===== src/rtl/wb_line_buf.sv =====
// Single-line read buffer between a Wishbone CPU slave port and the sdram_ctrl master port.
// Optional hit/miss counters are built when WB_LINE_BUF_STATS_EN is defined.
module wb_line_buf #(
  parameter int LINE_WORDS = 4
) (
  input  logic        clk,
  input  logic        rst,
  input  logic        S_CYC,
  input  logic        S_STB,
  input  logic        S_WE,
  input  logic [31:0] S_ADR,
  input  logic [31:0] S_DAT_O,
  output logic [31:0] S_DAT_I,
  output logic        S_ACK,
  output logic        S_ERR,
  output logic        M_CYC,
  output logic        M_STB,
  output logic        M_WE,
  output logic [31:0] M_ADR,
  output logic [31:0] M_DAT_O,
  output logic [2:0]  M_CTI_O,
  input  logic [31:0] M_DAT_I,
  input  logic        M_ACK,
  input  logic        M_ERR
`ifdef WB_LINE_BUF_STATS_EN
  ,
  output logic [31:0] hit_cnt,
  output logic [31:0] miss_cnt
`endif
);

  localparam int IDX_W = $clog2(LINE_WORDS);
  localparam int TAG_W = 30 - IDX_W;
  localparam logic [IDX_W-1:0] LAST_BEAT = IDX_W'(LINE_WORDS - 1);

  typedef enum logic [2:0] {IDLE, HIT_RSP, FILL, FILL_RSP, WRITE} state_t;

  state_t            state_reg, state_next;
  logic              valid_reg;
  logic [TAG_W-1:0]  tag_reg;
  logic [IDX_W-1:0]  beat_reg;
  logic [IDX_W-1:0]  idx_reg;
  logic [31:0]       adr_reg;
  logic [31:0]       wdat_reg;
  logic [31:0]       rdata_reg;
  logic              abort_reg;
  logic [31:0]       words [LINE_WORDS];

  logic              req;
  logic [TAG_W-1:0]  req_tag;
  logic [IDX_W-1:0]  req_idx;
  logic              hit;
  logic              last_beat;
  logic              bus_ack;
  logic              bus_err;
  logic              write_hit;

  assign req       = S_CYC && S_STB;
  assign req_tag   = S_ADR[31 -: TAG_W];
  assign req_idx   = S_ADR[2 +: IDX_W];
  assign hit       = valid_reg && (tag_reg == req_tag);
  assign last_beat = (beat_reg == LAST_BEAT);
  // Simultaneous ACK and ERR from memory is treated as an error.
  assign bus_err   = M_ERR;
  assign bus_ack   = M_ACK && !M_ERR;
  assign write_hit = valid_reg && (tag_reg == adr_reg[31 -: TAG_W]);

  always_ff @(posedge clk or negedge rst) begin
    if (!rst) begin
      state_reg <= IDLE;
    end else begin
      state_reg <= state_next;
    end
  end

  always_comb begin
    state_next = state_reg;
    S_ACK      = 1'b0;
    S_ERR      = 1'b0;
    S_DAT_I    = 32'd0;
    M_CYC      = 1'b0;
    M_STB      = 1'b0;
    M_WE       = 1'b0;
    M_ADR      = 32'd0;
    M_DAT_O    = 32'd0;
    M_CTI_O    = 3'b000;
    case (state_reg)
      IDLE: begin
        if (req) begin
          if (S_WE)     state_next = WRITE;
          else if (hit) state_next = HIT_RSP;
          else          state_next = FILL;
        end
      end
      HIT_RSP: begin
        S_ACK      = 1'b1;
        S_DAT_I    = rdata_reg;
        state_next = IDLE;
      end
      FILL: begin
        M_CYC   = 1'b1;
        M_STB   = 1'b1;
        M_ADR   = {tag_reg, beat_reg, 2'b00};
        M_CTI_O = last_beat ? 3'b111 : 3'b010;
        if (bus_err) begin
          // A master that already walked away gets no error either.
          S_ERR      = !(abort_reg || !S_CYC);
          state_next = IDLE;
        end else if (bus_ack && last_beat) begin
          state_next = FILL_RSP;
        end
      end
      FILL_RSP: begin
        S_ACK      = !abort_reg;
        S_DAT_I    = abort_reg ? 32'd0 : rdata_reg;
        state_next = IDLE;
      end
      WRITE: begin
        M_CYC   = 1'b1;
        M_STB   = 1'b1;
        M_WE    = 1'b1;
        M_ADR   = adr_reg;
        M_DAT_O = wdat_reg;
        if (bus_err) begin
          S_ERR      = 1'b1;
          state_next = IDLE;
        end else if (bus_ack) begin
          S_ACK      = 1'b1;
          state_next = IDLE;
        end
      end
      default: state_next = IDLE;
    endcase
  end

  always_ff @(posedge clk or negedge rst) begin
    if (!rst) begin
      valid_reg <= 1'b0;
      tag_reg   <= '0;
      beat_reg  <= '0;
      idx_reg   <= '0;
      adr_reg   <= 32'd0;
      wdat_reg  <= 32'd0;
      rdata_reg <= 32'd0;
      abort_reg <= 1'b0;
    end else begin
      case (state_reg)
        IDLE: begin
          if (req) begin
            adr_reg   <= S_ADR;
            wdat_reg  <= S_DAT_O;
            idx_reg   <= req_idx;
            abort_reg <= 1'b0;
            if (!S_WE) begin
              if (hit) begin
                rdata_reg <= words[req_idx];
              end else begin
                valid_reg <= 1'b0;
                tag_reg   <= req_tag;
                beat_reg  <= '0;
              end
            end
          end
        end
        FILL: begin
          if (!S_CYC) abort_reg <= 1'b1;
          if (bus_err) begin
            beat_reg <= '0;
          end else if (bus_ack) begin
            beat_reg <= beat_reg + IDX_W'(1);
            if (beat_reg == idx_reg) rdata_reg <= M_DAT_I;
            if (last_beat) valid_reg <= 1'b1;
          end
        end
        default: ;
      endcase
    end
  end

  // Line storage carries no reset so it maps onto plain RAM.
  always_ff @(posedge clk) begin
    if (state_reg == FILL && bus_ack) begin
      words[beat_reg] <= M_DAT_I;
    end else if (state_reg == WRITE && bus_ack && write_hit) begin
      words[adr_reg[2 +: IDX_W]] <= wdat_reg;
    end
  end

`ifdef WB_LINE_BUF_STATS_EN
  always_ff @(posedge clk or negedge rst) begin
    if (!rst) begin
      hit_cnt  <= 32'd0;
      miss_cnt <= 32'd0;
    end else if (state_reg == IDLE && req && !S_WE) begin
      if (hit) begin
        if (hit_cnt != 32'hFFFF_FFFF) hit_cnt <= hit_cnt + 32'd1;
      end else begin
        if (miss_cnt != 32'hFFFF_FFFF) miss_cnt <= miss_cnt + 32'd1;
      end
    end
  end
`endif

endmodule

===== config.mk =====
export PLATFORM = asap7
export DESIGN_NAME = wb_line_buf
export DESIGN_NICKNAME = d
export VERILOG_FILES = /design/src/rtl/wb_line_buf.sv
export SDC_FILE = /design/constraint.sdc
export NUM_CORES = 1
export LEC_CHECK = 0
export ABC_AREA = 1
export BUFFER_PORTS_ARGS = -buffer_cell BUFx2_ASAP7_75t_R
export CAP_MARGIN = 20
export CELL_PAD_IN_SITES_DETAIL_PLACEMENT = 0
export CELL_PAD_IN_SITES_GLOBAL_PLACEMENT = 2
export CORE_AREA = 1.5 1.5 34.6 34.8
export CORNER = TC
export DETAILED_ROUTE_END_ITERATION = 6
export DIE_AREA = 0 0 36.1 36.3
export PLACE_DENSITY_LB_ADDON = 0.1
export SLEW_MARGIN = 40
export SYNTH_ARGS = -nofsm -noshare
export SYNTH_HDL_FRONTEND = slang
export SYNTH_SLANG_ARGS = --single-unit

===== constraint.sdc =====
# times in ps, capacitances in fF
create_clock -name clk -period 437 [get_ports clk]
set_input_delay 109.25 -clock clk [delete_from_list [all_inputs] [get_ports clk]]
set_output_delay 109.25 -clock clk [all_outputs]
set_load 1 [all_outputs]

===== asap7_excerpts/config.mk =====
# Excerpt of asap7/config.mk
# A value set with ?= is a default, which the design's own settings replace.
export DONT_USE_CELLS          = *x1p*_ASAP7* *xp*_ASAP7*
export DONT_USE_CELLS          += SDF* ICG*
export IO_PLACER_H             ?= M4
export IO_PLACER_V             ?= M5
export MIN_ROUTING_LAYER       ?= M2
export MIN_CLK_ROUTING_LAYER   ?= M4
export MAX_ROUTING_LAYER       ?= M7

===== asap7_excerpts/tech.lef =====
# Excerpt of asap7/lef/asap7_tech_1x_201209.lef
LAYER M2
  TYPE ROUTING ;
  DIRECTION HORIZONTAL ;
  WIDTH 0.018 ;
  PITCH 0.045 0.036 ;
END M2
LAYER M3
  TYPE ROUTING ;
  DIRECTION VERTICAL ;
  PITCH 0.036 ;
  WIDTH 0.018 ;
END M3
LAYER M4
  TYPE ROUTING ;
  DIRECTION HORIZONTAL ;
  PITCH 0.048 ;
  WIDTH 0.024 ;
END M4
LAYER M5
  TYPE ROUTING ;
  DIRECTION VERTICAL ;
  PITCH 0.048 ;
  WIDTH 0.024 ;
END M5
LAYER M6
  TYPE ROUTING ;
  DIRECTION HORIZONTAL ;
  PITCH 0.064 ;
  WIDTH 0.032 ;
END M6
LAYER M7
  TYPE ROUTING ;
  DIRECTION VERTICAL ;
  PITCH 0.064 ;
  WIDTH 0.032 ;
  TYPE ROUTING ;
  DIRECTION VERTICAL ;
END M7
# Excerpt of asap7/lef/asap7sc7p5t_28_R_1x_220121a.lef
SITE asap7sc7p5t
  CLASS CORE ;
  SIZE 0.054 BY 0.270 ;
END asap7sc7p5t

===== asap7_excerpts/setRC.tcl =====
# Excerpt of asap7/setRC.tcl
# kohm/um and fF/um, for estimates until the routed wires are extracted.
set_layer_rc -layer M2 -resistance 4.62311E-02 -capacitance 1.84542E-01
set_layer_rc -layer M3 -resistance 3.63251E-02 -capacitance 1.53955E-01
set_layer_rc -layer M4 -resistance 2.03083E-02 -capacitance 1.89434E-01
set_layer_rc -layer M5 -resistance 1.93005E-02 -capacitance 1.71593E-01
set_layer_rc -layer M6 -resistance 1.18619E-02 -capacitance 1.76146E-01
set_layer_rc -layer M7 -resistance 1.25311E-02 -capacitance 1.47030E-01
set_wire_rc -signal -resistance 3.23151E-02 -capacitance 1.73323E-01
set_wire_rc -clock -resistance 5.13971E-02 -capacitance 1.44549E-01

===== asap7_excerpts/cells.lib =====
/* Parts of the Liberty data used for synthesis and timing (excerpt, values as in the source).
   Cells: for some kinds of gate, the type with the most instances after synthesis of the first run.
   Some cells of the worst setup path after synthesis of the first run are included. Some of that
   path's arcs have their delay table, with only the index points near the path's slews and loads.
   Units and nominal conditions, the same in each file, are given once. Everything else is left out.
   */
/* asap7/lib/NLDM/asap7sc7p5t_AO_RVT_TT_nldm_211120.lib.gz */
library (asap7sc7p5t_AO_RVT_TT_nldm_211120) {
  delay_model : table_lookup;
  capacitive_load_unit (1,ff);
  leakage_power_unit : "1pW";
  time_unit : "1ps";
  voltage_unit : "1V";
  nom_temperature : 25;
  nom_voltage : 0.7;
  operating_conditions (PVT_0P7V_25C) {
    process : 1;
    temperature : 25;
    voltage : 0.7;
  }
  cell (AO21x1_ASAP7_75t_R) {
    area : 0.08748;
    leakage_power () {
      value : 121.333;
    }
    pin (Y) {
      direction : output;
      function : "(A1 * A2) + (B)";
      max_capacitance : 46.08;
    }
    pin (A1) {
      direction : input;
      capacitance : 0.556025;
    }
    pin (A2) {
      direction : input;
      capacitance : 0.57002;
    }
    pin (B) {
      direction : input;
      capacitance : 0.570737;
    }
  }
}
/* asap7/lib/NLDM/asap7sc7p5t_INVBUF_RVT_TT_nldm_220122.lib.gz */
library (asap7sc7p5t_INVBUF_RVT_TT_nldm_211120) {
  lu_table_template (delay_template_7x7_x1) {
    variable_1 : input_net_transition;
    variable_2 : total_output_net_capacitance;
  }
  cell (BUFx12f_ASAP7_75t_R) {
    area : 0.26244;
    pin (Y) {
      direction : output;
      function : "A";
      max_capacitance : 368.64;
      timing () {
        related_pin : "A";
        timing_sense : positive_unate;
        timing_type : combinational;
        cell_rise (delay_template_7x7_x1) {
          index_1 ("10, 20, 40");
          index_2 ("5.76, 11.52, 23.04, 46.08");
          values ( \
            "16.961, 19.547, 24.0485, 32.4115", \
            "20.194, 22.7676, 27.2723, 35.6106", \
            "25.062, 27.7024, 32.2982, 40.6709" \
          );
        }
      }
    }
    pin (A) {
      direction : input;
      capacitance : 2.34288;
    }
  }
  cell (INVx1_ASAP7_75t_R) {
    area : 0.04374;
    leakage_power () {
      value : 51.1588;
    }
    pin (Y) {
      direction : output;
      function : "!A";
      max_capacitance : 46.08;
      timing () {
        related_pin : "A";
        timing_sense : negative_unate;
        timing_type : combinational;
        cell_fall (delay_template_7x7_x1) {
          index_1 ("5, 10");
          index_2 ("0.72, 1.44, 2.88, 5.76");
          values ( \
            "6.00518, 8.39622, 13.0781, 22.4237", \
            "7.71302, 10.1596, 14.8368, 24.1492" \
          );
        }
      }
    }
    pin (A) {
      direction : input;
      capacitance : 0.619928;
    }
  }
}
/* asap7/lib/NLDM/asap7sc7p5t_OA_RVT_TT_nldm_211120.lib.gz */
library (asap7sc7p5t_OA_RVT_TT_nldm_211120) {
  cell (OAI21x1_ASAP7_75t_R) {
    area : 0.11664;
    leakage_power () {
      value : 140.085;
    }
    pin (Y) {
      direction : output;
      function : "(!A1 * !A2) + (!B)";
      max_capacitance : 46.08;
    }
    pin (A1) {
      direction : input;
      capacitance : 1.1124;
    }
    pin (A2) {
      direction : input;
      capacitance : 0.952497;
    }
    pin (B) {
      direction : input;
      capacitance : 1.25069;
    }
  }
}
/* asap7/lib/NLDM/asap7sc7p5t_SIMPLE_RVT_TT_nldm_211120.lib.gz */
library (asap7sc7p5t_SIMPLE_RVT_TT_nldm_211120) {
  lu_table_template (delay_template_7x7_x1) {
    variable_1 : input_net_transition;
    variable_2 : total_output_net_capacitance;
  }
  cell (NAND2x1_ASAP7_75t_R) {
    area : 0.08748;
    leakage_power () {
      value : 91.2355;
    }
    pin (Y) {
      direction : output;
      function : "(!A) + (!B)";
      max_capacitance : 46.08;
    }
    pin (A) {
      direction : input;
      capacitance : 0.990183;
    }
    pin (B) {
      direction : input;
      capacitance : 0.990331;
    }
  }
  cell (NAND2x2_ASAP7_75t_R) {
    area : 0.1458;
    pin (Y) {
      direction : output;
      function : "(!A) + (!B)";
      max_capacitance : 92.16;
      timing () {
        related_pin : "B";
        timing_sense : negative_unate;
        timing_type : combinational;
        cell_rise (delay_template_7x7_x1) {
          index_1 ("20, 40");
          index_2 ("1.44, 2.88, 5.76, 11.52");
          values ( \
            "13.4508, 16.9193, 22.8014, 34.3481", \
            "17.9853, 22.6464, 30.0821, 42.0118" \
          );
        }
      }
    }
    pin (A) {
      direction : input;
      capacitance : 1.92205;
    }
    pin (B) {
      direction : input;
      capacitance : 2.03952;
    }
  }
  cell (NOR2x1_ASAP7_75t_R) {
    area : 0.08748;
    leakage_power () {
      value : 82.0628;
    }
    pin (Y) {
      direction : output;
      function : "(!A * !B)";
      max_capacitance : 46.08;
    }
    pin (A) {
      direction : input;
      capacitance : 1.00136;
    }
    pin (B) {
      direction : input;
      capacitance : 1.01718;
    }
  }
  cell (NOR2x2_ASAP7_75t_R) {
    area : 0.1458;
    pin (Y) {
      direction : output;
      function : "(!A * !B)";
      max_capacitance : 92.16;
      timing () {
        related_pin : "B";
        timing_sense : negative_unate;
        timing_type : combinational;
        cell_fall (delay_template_7x7_x1) {
          index_1 ("10, 20, 40, 80");
          index_2 ("1.44, 2.88, 5.76");
          values ( \
            "9.17407, 11.6296, 16.5004", \
            "11.8038, 14.945, 20.0166", \
            "15.4181, 19.7415, 26.3428", \
            "20.3562, 26.1443, 35.2838" \
          );
        }
      }
    }
    pin (A) {
      direction : input;
      capacitance : 1.93079;
    }
    pin (B) {
      direction : input;
      capacitance : 2.05083;
    }
  }
}

; ---- Yosys cells after proc, flatten, opt, wreduce, memory -nomap -nowiden
; Memory sizes are Yosys's and may differ from the RTL's.
; Cells that the tools add are included.
[totals]
romBits = 0
wordCells = 110
n_memories = 1
output_inout_bits = 104
reg_bits = 133
in_bits = 103
ram_bits = 128
latch_bits = 0
[mem_list]
columns = name, depth, width, rd, rd_ports_with_merged_regs, wr, line_no
row1 = words, 4, 32, 1, 0, 1, 47  ; logic [31:0] words [LINE_WORDS];
[classes]
n_bitwise = 2
addsub = 1
reduce_logical = 24
n_shift = 0
multipliers = 0
n_eq_ne = 20
mux = 53
div_mod_pow = 0
order_cmp = 0
[op_table]
columns = cell, n
row1 = $mux W32, 9
row2 = $pmux W32 S2, 3
row3 = $eq A28 B28 Y1, 2
row4 = $reduce_or A32 Y1, 1
row5 = $mux W3, 8
row6 = $mux W1, 20
row7 = $ne A2 B2 Y1 const B, 9
row8 = $mux W2, 7
row9 = $reduce_and A7 Y1, 2
row10 = $ne A3 B3 Y1 const B, 3
row11 = $pmux W3 S3, 1
row12 = $logic_and A1 B1 Y1, 8
row13 = $eq A3 B2 Y1 const B, 2
row14 = $pmux W1 S2, 3
row15 = $reduce_and A3 Y1, 2
row16 = $reduce_and A5 Y1, 1
row17 = $logic_not A1 Y1, 4
row18 = $pmux W2 S2, 1
row19 = $reduce_and A4 Y1, 1
row20 = $eq A3 B1 Y1 const B, 1
row21 = $eq A3 B3 Y1 const B, 1
row22 = $logic_not A3 Y1, 1
row23 = $pmux W1 S3, 1
row24 = $add A2 B1 Y2 const B, 1
row25 = 7 further kinds, 8

; ---- Logic depth before layout (Yosys ltp)
; Gate-level depths: netlist of the first run.
[depth]
depth_word = 9
ltp_mapped = 14
ltp_nobuf = 12

; ---- Worst setup path after synthesis of the first run
; Ideal clock, no wire load.
[synth_timing]
path_type = input to register
from = in M_ERR
to = mem words[0][0]
setup_time_ps = 20.4
setup_slack_ps = 49.4
stages = 13
t_required_ps = 416.6
n_path_buf = 2
arrival_ps = 367.2
cell_sequence = INVx1 -> AND2x2 -> NAND2x1 -> NOR2x1 -> NAND2x1 -> NOR2x2 -> NAND2x2 -> NOR2x2 -> NOR2x2 -> BUFx12f -> BUFx12f -> NAND3x1 -> NAND2x2
[synth_via]
elab_chain_cells = 9
elab_cells_between_ends = 14
cone_classes = 8 x mux / 6 x reduce/logical
[synth_lines]
columns = element, line_no
row1 = "start, declared", 24  ; input logic M_ERR
row2 = $logic_not A1 Y1 (*), 65  ; assign bus_ack = M_ACK && !M_ERR;
row3 = $logic_and A1 B1 Y1 (*), 65
row4 = $logic_and A1 B1 Y1 (2 in a row), 184  ; end else if (state_reg == WRITE && bus_ack && write_hit) begin
row5 = $mux W1, 184
row6 = $mux W1, 182  ; if (state_reg == FILL && bus_ack) begin
row7 = $mux W1 (not written as such), 185  ; words[adr_reg[2 +: IDX_W]] <= wdat_reg;
row8 = $reduce_or A32 Y1 (no source line), n/a
row9 = "$mux W32 (no source line), or another cell as far along", n/a
row10 = "end, declared", 47
; Mark *: on every way between the ends. The rest lies on a longest branch, timed or not.

; ---- Worst setup path in the final report of the first run
[layout_timing]
from = reg state_reg[0]
to = out S_DAT_I[11]
[layout_via]
elab_chain_cells = 2
elab_cells_between_ends = 3
cone_classes = 2 x eq/ne / 1 x mux
[layout_lines]
columns = element, line_no
row1 = "start, declared", 38  ; state_t state_reg, state_next;
row2 = "start signal, assigned", 72  ; state_reg <= state_next;
row3 = $eq A3 B2 Y1 / $eq A3 B1 Y1 (equally long branches), 87  ; case (state_reg)
row4 = $pmux W32 S2 (*), 87
row5 = "end, declared", 13  ; output logic [31:0] S_DAT_I,
; Marked as above.

; ---- Use of the excerpt's cells after synthesis of the first run
[synth_cell_usage]
columns = cell_type, n, total_area_um2
row1 = INVx1, 302, 13.209
row2 = AO21x1, 235, 20.558
row3 = OAI21x1, 231, 26.944
row4 = NAND2x1, 206, 18.021
row5 = NOR2x1, 132, 11.547
row6 = NAND2x2, 125, 18.225
row7 = BUFx12f, 19, 4.986
row8 = NOR2x2, 11, 1.604
row9 = types not in the excerpt (33), 840, 156.968
row10 = total, 2101, 272.063

; ---- Slew, load and delay along the worst setup path after synthesis of the first run
; Ideal clock, no wire load.
[synth_path_start]
path_type = input to register
port_arrival_ps = 109.2
[synth_arcs]
columns = cell_type, arc, edge_in_out, input_slew_ps, load_cap_fF, arc_delay_ps
row1 = INVx1, A to Y, rise to fall, 0.0, 1.88, 8.1
row2 = AND2x2, B to Y, fall to fall, 13.7, 2.04, 23.4
row3 = NAND2x1, A to Y, fall to rise, 12.0, 2.97, 22.0
row4 = NOR2x1, B to Y, rise to fall, 33.7, 0.95, 15.4
row5 = NAND2x1, A to Y, fall to rise, 15.5, 2.05, 19.6
row6 = NOR2x2, B to Y, rise to fall, 25.6, 5.26, 20.8
row7 = NAND2x2, B to Y, fall to rise, 25.5, 8.70, 30.8
row8 = NOR2x2, B to Y, rise to fall, 46.8, 1.93, 17.8
row9 = NOR2x2, A to Y, fall to rise, 19.8, 4.69, 20.1
row10 = BUFx12f, A to Y, rise to rise, 27.6, 23.43, 29.3
row11 = BUFx12f, A to Y, rise to rise, 23.9, 12.60, 24.1
row12 = NAND3x1, B to Y, rise to fall, 15.1, 2.04, 14.8
row13 = NAND2x2, B to Y, fall to rise, 22.2, 0.56, 11.8
[synth_path_end]
arrival_ps = 367.2
t_required_ps = 416.6
setup_slack_ps = 49.4

==> results of run 1 <==
-- per-stage QoR --
step | power [mW] | setup slack (ps) | instances
after global routing | 5.03 | -15.0 | 2755
after detailed placement | 4.07 | 5.18 | 2706
after floorplan | 3.56 | 49.4 | 2231
after CTS | 4.83 | -7.57 | 2753
after global placement | 4.07 | 6.23 | 2706
final | 4.81 | 1.99 | 2755
-- metal layers --
metal	share of wire, %	track usage (%)
M7	0	0
M6	0	0
M5	2.6	1.20
M4	5.2	1.66
M3	49	16.6
M2	43	18.8
-- report_power, final --
| group | internal [mW] | leakage (nW) | switching, mW |
|---|---|---|---|
| combinational | 1.05 | 182 | 1.64 |
| sequential | 1.17 | 50.4 | 0.249 |
| clock | 0.393 | 13.2 | 0.305 |
-- cells in the final DEF (no fill, tap or decap), types with 3 or more instances in the layout --
cell / netlist / final
BUFx2_ASAP7_75t_R: 83 / 191
INVx1_ASAP7_75t_R: 302 / 299
NOR2x2_ASAP7_75t_R: 11 / 18
DFFHQNx1_ASAP7_75t_R: 128 / 128
AND2x2_ASAP7_75t_R: 9 / 9
XNOR2x2_ASAP7_75t_R: 12 / 12
NOR2x1_ASAP7_75t_R: 132 / 125
INVx3_ASAP7_75t_R: 4 / 7
OAI21x1_ASAP7_75t_R: 231 / 231
AOI21x1_ASAP7_75t_R: 10 / 10
BUFx16f_ASAP7_75t_R: 0 / 19
BUFx4_ASAP7_75t_R: 1 / 3
TIEHIx1_ASAP7_75t_R: 1 / 131
AO22x2_ASAP7_75t_R: 0 / 12
BUFx24_ASAP7_75t_R: 0 / 3
AND3x1_ASAP7_75t_R: 100 / 99
AO21x1_ASAP7_75t_R: 235 / 233
BUFx3_ASAP7_75t_R: 31 / 99
OAI22x1_ASAP7_75t_R: 22 / 22
INVx2_ASAP7_75t_R: 19 / 21
NAND2x2_ASAP7_75t_R: 125 / 126
NAND2x1_ASAP7_75t_R: 206 / 205
BUFx10_ASAP7_75t_R: 0 / 3
XNOR2x1_ASAP7_75t_R: 4 / 4
XOR2x2_ASAP7_75t_R: 14 / 14
DFFASRHQNx1_ASAP7_75t_R: 131 / 131
AO22x1_ASAP7_75t_R: 33 / 21
NOR3x1_ASAP7_75t_R: 3 / 3
BUFx6f_ASAP7_75t_R: 15 / 48
BUFx8_ASAP7_75t_R: 0 / 4
AOI22x1_ASAP7_75t_R: 23 / 23
NAND3x1_ASAP7_75t_R: 167 / 167
-- logic make-up after synthesis --
group	Yosys count	share of synthesized area (%)
XOR/XNOR	32	1.92
flip-flops	259	32.0
other	1	0.0161
AO/OA/AOI/OAI	562	22.3
buffers and inverters	490	11.9
AND/OR/NAND/NOR	757	31.9
-- repair_timing --
item                       4_1_cts  5_1_grt
hold endpoints to repair         0        0
hold buffers                     0        0
cloned                           3        0
pin swaps                        1        0
setup endpoints to repair       98       74
setup buffers                    8        0
gates resized for setup         28       27
-- area by class of cell --
type                            instances  share of cell area (%)
Tap cell                              306                    2.87
Tie cell                              131                    1.85
Clock buffer                           32                    2.61
Timing Repair Buffer                  345                    10.3
Multi-Input combinational cell       1351                    49.4
Clock inverter                          4                   0.239
Inverter                              327                    4.79
Sequential cell                       259                    28.0
-- worst max path at each step --
stage	startpoint	end	slack (ps)	depth (start not counted)
6_report	state_reg[0]	S_DAT_I[11]	2	6
2_1_floorplan	M_ERR	words[0][0]	49	13
3_5_place_dp	M_ERR	words[3][26]	5	14
5_1_grt	state_reg[0]	S_DAT_I[11]	-15	6
3_3_place_gp	M_ERR	words[1][26]	6	14
4_1_cts	state_reg[0]	S_DAT_I[16]	-8	6
==> out/results.txt, run 1 <==
Global routing used 7.90% of the available tracks across all layers. STA classifies the critical path endpoint as an output port. The post-route netlist has 25.0% of its cells at a drive strength greater than 1. The detail route stage leaves a number of antenna-violating nets equal to 0. The register area share after synthesis is 32.0%.

Detailed routing inserted a total of 19500 vias. Dominant synthesized flop cell: DFFASRHQNx1_ASAP7_75t_R. Max-cap violations in this run came to 0. Once the floorplan was initialized, standard cells occupied 25.0% of the core. The total negative setup slack is 0 ps, and the iteration count of the initial detailed-routing pass is 7. The signal on the critical path passes through INVx2 -> NAND2x1 -> AO21x2 -> BUFx12f -> NOR2x1 -> BUFx2. The kind of cell adding the most delay to the critical path is flip-flops.

Power spread over the standard cell area amounts to 15500 mW/mm2. The tools report the total of warnings raised by yosys as 1. Together, buffers and inverters on the worst path number 3. Derived from the worst setup path, the maximum achievable clock frequency is 2300 MHz.

STA classifies the critical path startpoint as a register. The register with the most flip-flops in the layout has 128 of them. The filler cells instantiated in the layout total 5154. The half-perimeter wire length after detailed placement was 6160 um.

Setup repair after global routing could not meet its margin everywhere. Across the VDD grid, the largest voltage drop is 5.28 mV. The tools report the startpoint of the worst-slack reg-to-reg timing path as adr_reg[10]. The tools report the final hold violation count as 0. The number of storage elements in the synthesis netlist was 259; the area used by sequential logic in the layout was 87.0 um2. The flow ran to the end, and the final reports show no timing, DRC or antenna violations.

The largest total area in the synthesized netlist belongs to DFFASRHQNx1_ASAP7_75t_R. The clock slew at the register clock pins of the worst setup and hold paths is 16 ps, and the share of the clock period used by the worst path after layout is 99.5%. Ranked by instance count, the synthesized netlist is headed by 302 x INVx1_ASAP7_75t_R, 235 x AO21x1_ASAP7_75t_R, 231 x OAI21x1_ASAP7_75t_R. The synthesis-to-layout area growth is 14.1%, and the worst-case clock skew is 9.14 ps. At the end of the flow the core is filled with cells to 28.5%. The clock passes through at most 3 buffers. The synthesized design devotes to its leading area cell type 18.3% of total area. The number of vias per cell was 7.08.

After global routing the overflow that remains totals 0. The run gives 0.00131 mm2 as the full die area. For the relative slew slack, the log shows 52.4%. In this run the worst hold path is classified as primary input to async pin. The amount of wire on M3 after detailed routing was 4300 um.

The area of the mapped netlist was 272 um2; the post-route minimum period was 435 ps. The mean cell area of the mapped netlist was 0.129 um2. Routability-driven placement finished with a final weighted congestion of 0.539. The number of pins exceeding their max-slew limit in the final report was 0.

In the routed design, unresolved DRC markers number 0. The number of buffer cells added on primary ports was 206. In this run the clock root is driven by a BUFx8_ASAP7_75t_R. The post-synthesis async set-or-reset flop share works out to 50.6%. For the placed standard-cell area, the log shows 298 um2. Data on the critical path is required at its endpoint by 328 ps.

Average wire per cell in the routed design: 3.18 um. The number of antenna diodes in the final layout is 0. The total detailed-routing wirelength came out at 8770 um. The delay of the slowest cell on the worst path was 77 ps. Synthesis handed over a netlist of 2101 instances. TritonCTS built the clock tree. The die width was 36.1 um; the number of CTS-inserted buffers was 20. The leakage power of the design is 246 nW, and the total area of multi-input combinational cells is 153 um2.

Setup violations remaining at the end of the flow were counted as 0. By area the synthesized netlist is led by DFFASRHQNx1_ASAP7_75t_R 18%, DFFHQNx1_ASAP7_75t_R 14%, OAI21x1_ASAP7_75t_R 9.9%. The core area is 0.00109 mm2, and the maximum number of pins on one net before global-route repair is 66. Cell count of the worst reg-to-reg path: 13. In the final design database the tool counted 2538 nets. The tools report the worst reg2reg path endpoint as words[3][26].

Counting distinct cell types in the post-synthesis netlist gives 41. In this run the worst path has a maximum fanout of 16. The slowest stage of the critical path is the DFFASRHQNx1_ASAP7_75t_R cell. Measured along the y axis, the die boundary spans 36.3 um.

The worst path arrival time was 326 ps. The global-route wire length before repair is 12500 um, and the detailed-routing wirelength on M2 is 3780 um. The transition time of the tightest slew-check pin works out to 152 ps. For the setup slack of the worst register-to-register path, the log shows 21 ps. The logs give 1 for the depth of the CTS H-tree and 95 ps for the clock latency at the later pin of the worst-skew pair. Number of I/O pins: 207. The length of routed M4 wiring is 453 um, and the detailed router's first-iteration violation count is 213. The logs give 311 um2 for the area of all placed cells without fillers and 28.2 ps for the tightest hold margin.

The logs give 18200 for the via count of the first global-routing pass and 122 for the number of placement rows. For the TritonCTS sink count, the log shows 259. The start-to-end type of the worst setup path was register to output port. The most repeated cell in the gate-level netlist after synthesis was INVx1_ASAP7_75t_R.
(Power assumes the default switching activity.)
==> run 2, diff against run 1 <==
--- a/config.mk
+++ b/config.mk
@@ -5,15 +5,14 @@
 export SDC_FILE = /design/constraint.sdc
 export NUM_CORES = 1
 export LEC_CHECK = 0
-export ABC_AREA = 1
 export BUFFER_PORTS_ARGS = -buffer_cell BUFx2_ASAP7_75t_R
 export CAP_MARGIN = 20
 export CELL_PAD_IN_SITES_DETAIL_PLACEMENT = 0
 export CELL_PAD_IN_SITES_GLOBAL_PLACEMENT = 2
-export CORE_AREA = 1.5 1.5 34.6 34.8
+export CORE_AREA = 1.5 1.5 30.1 30.3
 export CORNER = TC
 export DETAILED_ROUTE_END_ITERATION = 6
-export DIE_AREA = 0 0 36.1 36.3
+export DIE_AREA = 0 0 31.6 31.8
 export PLACE_DENSITY_LB_ADDON = 0.1
 export SLEW_MARGIN = 40
 export SYNTH_ARGS = -nofsm -noshare
==> out/results.txt, run 2 <==
Worst-case clock skew: 8.98 ps (was 9.14 ps). Combinational family with the most area after synthesis: compound AO/OA/AOI/OAI gates (was simple AND/OR/NAND/NOR gates). The logs give 24.7% (was 25.0%) for the initial core utilization and 0 (unchanged) for the global route total overflow. Length of routed M4 wiring: 440 um (was 453 um). Count of vias placed by the detailed router: 15100 (was 19500).

For the max-cap violation count, the log shows 0 (unchanged). The number of storage elements in the synthesis netlist works out to 259 (unchanged). The amount of wire on M3 after detailed routing is 3000 um (was 4300 um). The run finished with clean final reports. The fraction of layout instances using a drive strength above 1 was 32.1% (was 25.0%); the remaining antenna violation count was 0 (unchanged). Most used cells in the layout excluding fill and tap cells: 203 x BUFx2_ASAP7_75t_R, 188 x INVx1_ASAP7_75t_R, 171 x AO21x1_ASAP7_75t_R (was 299 x INVx1_ASAP7_75t_R, 233 x AO21x1_ASAP7_75t_R, 231 x OAI21x1_ASAP7_75t_R). The tools report the required time at the worst-slack endpoint as 328 ps (about the same). The number of distinct standard cells referenced by the synthesized netlist came out at 36 (was 41). The maximum number of pins on one net before global-route repair was 130 (was 66); the flip-flop count of the largest register after layout was 128 (unchanged). For the depth of the CTS H-tree, the log shows 1 (unchanged).

The compound-gate portion of the synthesized area was 29.4% (was 22.3%). The most common cell after layout, fill and taps aside is BUFx2_ASAP7_75t_R (was INVx1_ASAP7_75t_R). The register area share after synthesis was 43.1% (was 32.0%); the number of non-filler instances in the completed layout was 2080 (was 2755).

The share of total power in the clock network was 17.3% (was 14.5%). The switching component of the power came out at 1.21 mW (was 2.19 mW). The clock slew at the register clock pins of the worst setup and hold paths came out at 14 ps (was 16 ps). The share of the clock period used by the worst path after layout came out at 97.8% (was 99.5%). The run gives 42.4% (was 55.9%) as the combinational power share.

The tools report the startpoint type of the worst setup path as a register (unchanged). Number of buffers inserted for hold repair after clock tree synthesis: 0 (unchanged). The average wire per cell in the routed design was 3.13 um (was 3.18 um); the clock latency at the later pin of the worst-skew pair was 90 ps (was 95 ps). The run gives 13600 (was 18200) as the via count of the first global-routing pass. The power density relative to cell area works out to 14500 mW/mm2 (was 15500 mW/mm2). The final routed DRC violation total is 0 (unchanged), and the synthesized-area fraction occupied by xor and xnor cells is 2.92% (was 1.92%).

The post-synthesis async set-or-reset flop share came out at 50.6% (unchanged). The detailed-routing wirelength on M2 was 2860 um (was 3780 um); the height of the die was 31.8 um (was 36.3 um). The portion of synthesized cell area occupied by the leading cell type works out to 24.6% (was 18.3%).

Synthesis-to-layout area growth: 17.8% (was 14.1%). The total area of multi-input combinational cells was 97.4 um2 (was 153 um2); the cell count after placement was 2041 (was 2706). The share of synthesized cell area in full adder, half adder and majority cells is 0% (unchanged), and the maximum fanout along the worst path is 13 (was 16).

The tools report the peak supply drop as 4.17 mV (was 5.28 mV). The number of diodes came out at 0 (unchanged). The total of warnings raised by yosys is 1 (unchanged), and the number of I/O pins is 207 (unchanged). The aggregate global-route resource usage was 7.52% (was 7.90%). Most repeated cell in the gate-level netlist after synthesis: INVx1_ASAP7_75t_R (unchanged).

The leakage power of the design came out at 194 nW (was 246 nW). The run gives 6520 um (was 8770 um) as the total detailed-routing wirelength. The count of fill cells added during filler insertion was 3995 (was 5154). Ranking of synthesized cells by area: DFFASRHQNx1_ASAP7_75t_R 25%, DFFHQNx1_ASAP7_75t_R 18%, AO21x1_ASAP7_75t_R 7.4% (was DFFASRHQNx1_ASAP7_75t_R 18%, DFFHQNx1_ASAP7_75t_R 14%, OAI21x1_ASAP7_75t_R 9.9%). The dominant synthesized flop cell is DFFASRHQNx1_ASAP7_75t_R (unchanged). The post-synthesis share of cell area spent on and, or, nand and nor gates was 15.8% (was 31.9%). The die width was 31.6 um (was 36.1 um).

The detailed router's first-iteration violation count came out at 268 (was 213). The sequential power share is 40.3% (was 29.6%). For the area of the mapped netlist, the log shows 202 um2 (was 272 um2).

The number of placement rows is 106 (was 122). The worst path arrival time was 318 ps (was 326 ps); the area used by sequential logic in the layout was 87.0 um2 (unchanged). The number of vias per cell was 7.25 (was 7.08). Routability congestion estimate from global placement: 0.544 (was 0.539). For the core area, the log shows 818 um2 (was 0.00109 mm2). The internal cell power is 2.24 mW (was 2.62 mW). The tools report the cell count after synthesis as 1485 (was 2101). The tools report the critical path endpoint category as an output port (unchanged). The clock tree buffer depth is 3 (unchanged), and the number of buffer cells added on primary ports is 206 (unchanged). The worst hold path class is primary input to async pin (unchanged). The transition time of the tightest slew-check pin is 167 ps (was 152 ps), and the number of pins exceeding their max-slew limit in the final report is 0 (unchanged).

The post-route minimum period was 427 ps (was 435 ps); the TritonCTS sink count was 259 (unchanged). The tools report the upper clock frequency limit as 2340 MHz (was 2300 MHz). The mean cell area of the mapped netlist was 0.136 um2 (was 0.129 um2). Tightest hold margin: 38.3 ps (was 28.2 ps). The global-route wire length before repair was 9150 um (was 12500 um); the switching share of power was 35.1% (was 45.6%). The logs give 4370 um (was 6160 um) for the half-perimeter wire length after detailed placement and 47.9% (was 52.4%) for the relative slew slack.

For the net count reported at finish, the log shows 1905 (was 2538). Top cells by count, synth: 188 x INVx1_ASAP7_75t_R, 171 x AO21x1_ASAP7_75t_R, 131 x DFFASRHQNx1_ASAP7_75t_R (was 302 x INVx1_ASAP7_75t_R, 235 x AO21x1_ASAP7_75t_R, 231 x OAI21x1_ASAP7_75t_R). TritonCTS built the clock tree.

The final hold violation count came out at 0 (unchanged). The tools report the full die area as 0.00100 mm2 (was 0.00131 mm2). Setup repair after global routing could not meet its margin everywhere.

Cell taking the most area after synthesis: DFFASRHQNx1_ASAP7_75t_R (unchanged). Root buffer cell: BUFx8_ASAP7_75t_R (unchanged). The start-to-end type of the worst setup path was register to output port (unchanged).

The iteration count of the initial detailed-routing pass came out at 4 (was 7). The tools report the number of CTS-inserted buffers as 19 (was 20). The final setup violation count is 0 (unchanged).
run 2: cell count changes in the layout (fill, tap and decap cells not counted), sizes merged, moves of 88 or more:
cell,change
AND3,-93
NAND3,-166
OA21,+88
INV,-138
NAND2,-207
OAI21,-230
run 2: path summary, 6_finish.rpt:
| path | from | to | slack [ps] | depth (start not counted) |
|---|---|---|---|---|
| max | state_reg[0] | M_DAT_O[4] | 10 | 6 |
| min | rst | wdat_reg[7] | 38 | 1 |
| max reg2reg | tag_reg[2] | rdata_reg[4] | 15 | 8 |
| min reg2reg | words[0][6] | words[0][6] | 65 | 2 |
| max in group asynchronous | rst | wdat_reg[27] | 258 | 2 |
| min in group clk | S_DAT_O[17] | wdat_reg[17] | 39 | 2 |
run 2: per-stage QoR:
step | setup TNS [ps] | utilization [%] | total power [mW] | area, um2 | worst slack, ps
finish | 0 | 29.1 | 3.46 | 238 | 9.83
global route | -177 | 29.1 | 3.60 | 238 | -7.20
floorplan | 0 | - | 2.51 | 207 | 44.8
detailed placement | -262 | 27.9 | 2.85 | 228 | -17.4
global placement | -218 | 27.9 | 2.85 | 228 | -17.3
CTS | -3.04 | 28.9 | 3.48 | 237 | -1.02
run 2: kinds of logic (layout without fill, tap and decap cells):
| logic type | count (synthesis) | in the layout |
|---|---|---|
| other | 1 | 131 |
| DFF | 259 | 259 |
| xor gates and xnor gates | 36 | 36 |
| and+or+nand+nor | 345 | 345 |
| AOI/OAI and AO/OA | 544 | 544 |
| buffers and inverters | 300 | 499 |
run 2: timing repair:
action | CTS | global route
cloned | 1 | 0
hold endpoints to repair | 0 | 0
pin swaps | 3 | 2
endpoints found under the setup margin | 68 | 71
resized for setup | 26 | 15
setup buffers | 2 | 2
run 2: power by group through the flow:
stage / Sequential (mW) / Clock (mW) / Combinational [mW]
3_3_place_gp: 1.42 / 0 / 1.43
3_5_place_dp: 1.42 / 0 / 1.43
6_report: 1.39 / 0.598 / 1.47
4_1_cts: 1.40 / 0.616 / 1.47
5_1_grt: 1.41 / 0.635 / 1.56
2_1_floorplan: 1.39 / 0 / 1.12
run 2: routing by layer:
layer  vias up  share of wire, %  GRT usage, %
M5           0               3.3          1.42
M3         660                46          14.8
M7           -                 0             0
M4         154               6.8          2.13
M2        8694                44          18.2
M6           0                 0             0
M1        5577                 -             -
run 2: layout make-up:
cell class | count | area share (%)
timing repair inverter | 1 | 0.0245
timing repair buffer | 277 | 10.0
multi-input combinational | 925 | 41.0
inverter | 188 | 3.53
clock buffer | 28 | 2.82
tap | 266 | 3.26
sequential | 259 | 36.6
tie | 131 | 2.41
clock inverter | 5 | 0.350
run 2: worst max-delay path: stages (launching register included):
cell                     delay (ps)
DFFASRHQNx1_ASAP7_75t_R          68
INVx1_ASAP7_75t_R                13
OR3x2_ASAP7_75t_R                50
INVx5_ASAP7_75t_R                27
BUFx12f_ASAP7_75t_R              25
AND2x2_ASAP7_75t_R               22
BUFx2_ASAP7_75t_R                19
==> run 3, diff against run 2 <==
--- a/config.mk
+++ b/config.mk
@@ -5,7 +5,6 @@
 export SDC_FILE = /design/constraint.sdc
 export NUM_CORES = 1
 export LEC_CHECK = 0
-export BUFFER_PORTS_ARGS = -buffer_cell BUFx2_ASAP7_75t_R
 export CAP_MARGIN = 20
 export CELL_PAD_IN_SITES_DETAIL_PLACEMENT = 0
 export CELL_PAD_IN_SITES_GLOBAL_PLACEMENT = 2
@@ -13,7 +12,9 @@
 export CORNER = TC
 export DETAILED_ROUTE_END_ITERATION = 6
 export DIE_AREA = 0 0 31.6 31.8
+export DONT_BUFFER_PORTS = 1
 export PLACE_DENSITY_LB_ADDON = 0.1
+export SETUP_SLACK_MARGIN = 5.0
 export SLEW_MARGIN = 40
 export SYNTH_ARGS = -nofsm -noshare
 export SYNTH_HDL_FRONTEND = slang
==> constraint.sdc (replaced) <==
# times in ps, capacitances in fF
create_clock -name clk -period 437 [get_ports clk]
set_input_delay 65.55 -clock clk [delete_from_list [all_inputs] [get_ports clk]]
set_output_delay 65.55 -clock clk [all_outputs]
set_load 1 [all_outputs]
==> out/results.txt, run 3 (synthesis gave the netlist of run 2 again) <==
The root buffer cell is BUFx8_ASAP7_75t_R (unchanged). Setup repair after global routing left no endpoint under its margin. The remaining antenna violation count was 0 (unchanged). The global-route wire length before repair was 9410 um (was 9150 um). The logs give 6780 um (was 6520 um) for the total detailed-routing wirelength and 0 (unchanged) for the max-cap violation count. The core utilization of the finished layout was 28.7% (was 29.1%).

The transition time of the tightest slew-check pin is 187 ps (was 167 ps), and the clock latency at the later pin of the worst-skew pair is 91 ps (was 90 ps). The logs give 24.2 ps (was 9.83 ps) for the least setup slack across all paths after layout and 184 nW (was 194 nW) for the leakage power of the design. The fraction of layout instances using a drive strength above 1 is 30.8% (was 32.1%), and the full die area is 0.00100 mm2 (unchanged). The run gives 1874 (was 1905) as the net count reported at finish. The worst-case clock skew was 10.3 ps (was 8.98 ps). Number of I/O pins: 207 (unchanged). The critical path endpoint category was a register (was an output port).

The tools report the total negative setup slack as 0 ps (unchanged). The placed standard-cell area was 211 um2 (was 228 um2); the average wire per cell in the routed design was 3.31 um (was 3.13 um). The tools report the startpoint type of the worst setup path as a register (unchanged). The number of vias per cell was 7.39 (was 7.25).

The clock slew at the register clock pins of the worst setup and hold paths works out to 26 ps (was 14 ps). For the total area of multi-input combinational cells, the log shows 97.1 um2 (was 97.4 um2). The global route total overflow is 0 (unchanged). The setup slack after placement was 44.2 ps (was -17.4 ps); the maximum number of pins on one net before global-route repair was 132 (was 130).

The number of diodes is 0 (unchanged), and the worst path arrival time is 481 ps (was 318 ps). The tools report the number of CTS-inserted buffers as 18 (was 19). The most common cell after layout, fill and taps aside was BUFx2_ASAP7_75t_R (unchanged). The post-route minimum period was 413 ps (was 427 ps); the relative slew slack was 41.7% (was 47.9%). The share of the clock period used by the worst path after layout came out at 94.5% (was 97.8%). The height of the die is 31.8 um (unchanged). The tools report the area of all placed cells without fillers as 234 um2 (was 238 um2). The routability congestion estimate from global placement came out at 0.535 (was 0.544).

Number of pins exceeding their max-slew limit in the final report: 0 (unchanged). The run finished with clean final reports. The iteration count of the initial detailed-routing pass was 4 (unchanged).

The number of placement rows came out at 106 (unchanged). Most used cells in the layout excluding fill and tap cells: 192 x BUFx2_ASAP7_75t_R, 186 x INVx1_ASAP7_75t_R, 171 x AO21x1_ASAP7_75t_R (was 203 x BUFx2_ASAP7_75t_R, 188 x INVx1_ASAP7_75t_R, 171 x AO21x1_ASAP7_75t_R). The number of buffers added for setup after CTS was 0 (was 2); the final routed DRC violation total was 0 (unchanged). The tools report the TritonCTS sink count as 259 (unchanged). The run gives 13400 (was 13600) as the via count of the first global-routing pass. The tools report the clock tree buffer depth as 3 (unchanged). The peak supply drop was 4.16 mV (was 4.17 mV). The number of buffer cells added on primary ports works out to 0 (was 206). For the final hold violation count, the log shows 0 (unchanged).

Half-perimeter wire length after detailed placement: 4280 um (was 4370 um). The power density relative to cell area was 14800 mW/mm2 (was 14500 mW/mm2). Start-to-end type of the worst setup path: register to register (was register to output port). The maximum fanout along the worst path came out at 34 (was 13). For the core area, the log shows 818 um2 (unchanged).

The tools report the upper clock frequency limit as 2420 MHz (was 2340 MHz). The logs give 0 (unchanged) for the final setup violation count and 318 (was 268) for the detailed router's first-iteration violation count. The depth of the CTS H-tree was 1 (unchanged); the total chip power was 3.47 mW (was 3.46 mW). The count of vias placed by the detailed router is 15100 (about the same). The area used by sequential logic in the layout was 87.0 um2 (unchanged); the synthesis-to-layout area growth was 16.2% (was 17.8%). TritonCTS built the clock tree. For the initial core utilization, the log shows 24.7% (unchanged). The required time at the worst-slack endpoint was 506 ps (was 328 ps); the flip-flop count of the largest register after layout was 128 (unchanged).

For the aggregate global-route resource usage, the log shows 7.82% (was 7.52%). The worst hold path class is primary input to register (was primary input to async pin). The die width was 31.6 um (unchanged). For the count of fill cells added during filler insertion, the log shows 3977 (was 3995).
==> run 3: cell count changes in the layout (fill, tap and decap cells not counted), moves of 4 or more <==
cell and change:
BUFx8_ASAP7_75t_R +4, BUFx6f_ASAP7_75t_R -4, BUFx3_ASAP7_75t_R -13, BUFx2_ASAP7_75t_R -11
==> run 3: worst paths after layout <==
path | from | to | slack, ps | cells after the start
max | tag_reg[2] | tag_reg[8] | 24 | 10
min | S_DAT_O[14] | wdat_reg[14] | 7 | 3
max reg2reg | tag_reg[2] | tag_reg[8] | 24 | 10
min reg2reg | words[0][29] | words[0][29] | 65 | 2
max in group asynchronous | rst | wdat_reg[23] | 270 | 5
min in group asynchronous | rst | rdata_reg[4] | 14 | 3
==> run 3: report_power, final <==
| group | total (mW) | internal, mW | switching (mW) | leakage [nW] |
|---|---|---|---|---|
| registers | 1.39 | 1.16 | 0.228 | 51.9 |
| logic | 1.45 | 0.747 | 0.703 | 120 |
| clock network | 0.638 | 0.358 | 0.279 | 11.7 |
| total | 3.47 | 2.26 | 1.21 | 184 |
==> run 3: stage by stage <==
stage	hold slack, ps	cells
2_1_floorplan	44.4	1615
5_1_grt	0.137	2049
6_report	6.73	2049
4_1_cts	0.622	2045
3_3_place_gp	51.6	1821
3_5_place_dp	51.7	1823
==> run 3: final cells by class <==
type / count / share of cell area (%)
sequential: 259 / 37.1
inverter: 188 / 3.52
multi-input combinational: 925 / 41.4
clock buffer: 30 / 3.21
tap: 266 / 3.31
clock inverter: 2 / 0.0684
timing repair buffer: 248 / 8.92
tie: 131 / 2.44
==> run 3: timing repair <==
action / in CTS / in global routing
hold buffers: 190 / 1
endpoints found under the setup margin: 4 / 16
hold endpoints to repair: 369 / 12
==> run 3: worst max-delay path: stages (launching register included) <==
cell,delay [ps]
DFFASRHQNx1_ASAP7_75t_R,68
XNOR2x1_ASAP7_75t_R,28
OR4x1_ASAP7_75t_R,39
OR4x1_ASAP7_75t_R,45
OR4x1_ASAP7_75t_R,47
BUFx3_ASAP7_75t_R,31
NAND3x2_ASAP7_75t_R,23
BUFx6f_ASAP7_75t_R,35
NOR2x1_ASAP7_75t_R,20
BUFx2_ASAP7_75t_R,24
AOI21x1_ASAP7_75t_R,11
==> run 3: metal layers <==
metal  track usage, %  up-vias  wire [um]
M3               15.5      694       3160
M1                  -     5515          -
M6                  0        0          0
M7                  0        -          0
M2               18.8     8781       2950
M5               1.50        0        215
M4               2.23      145        455
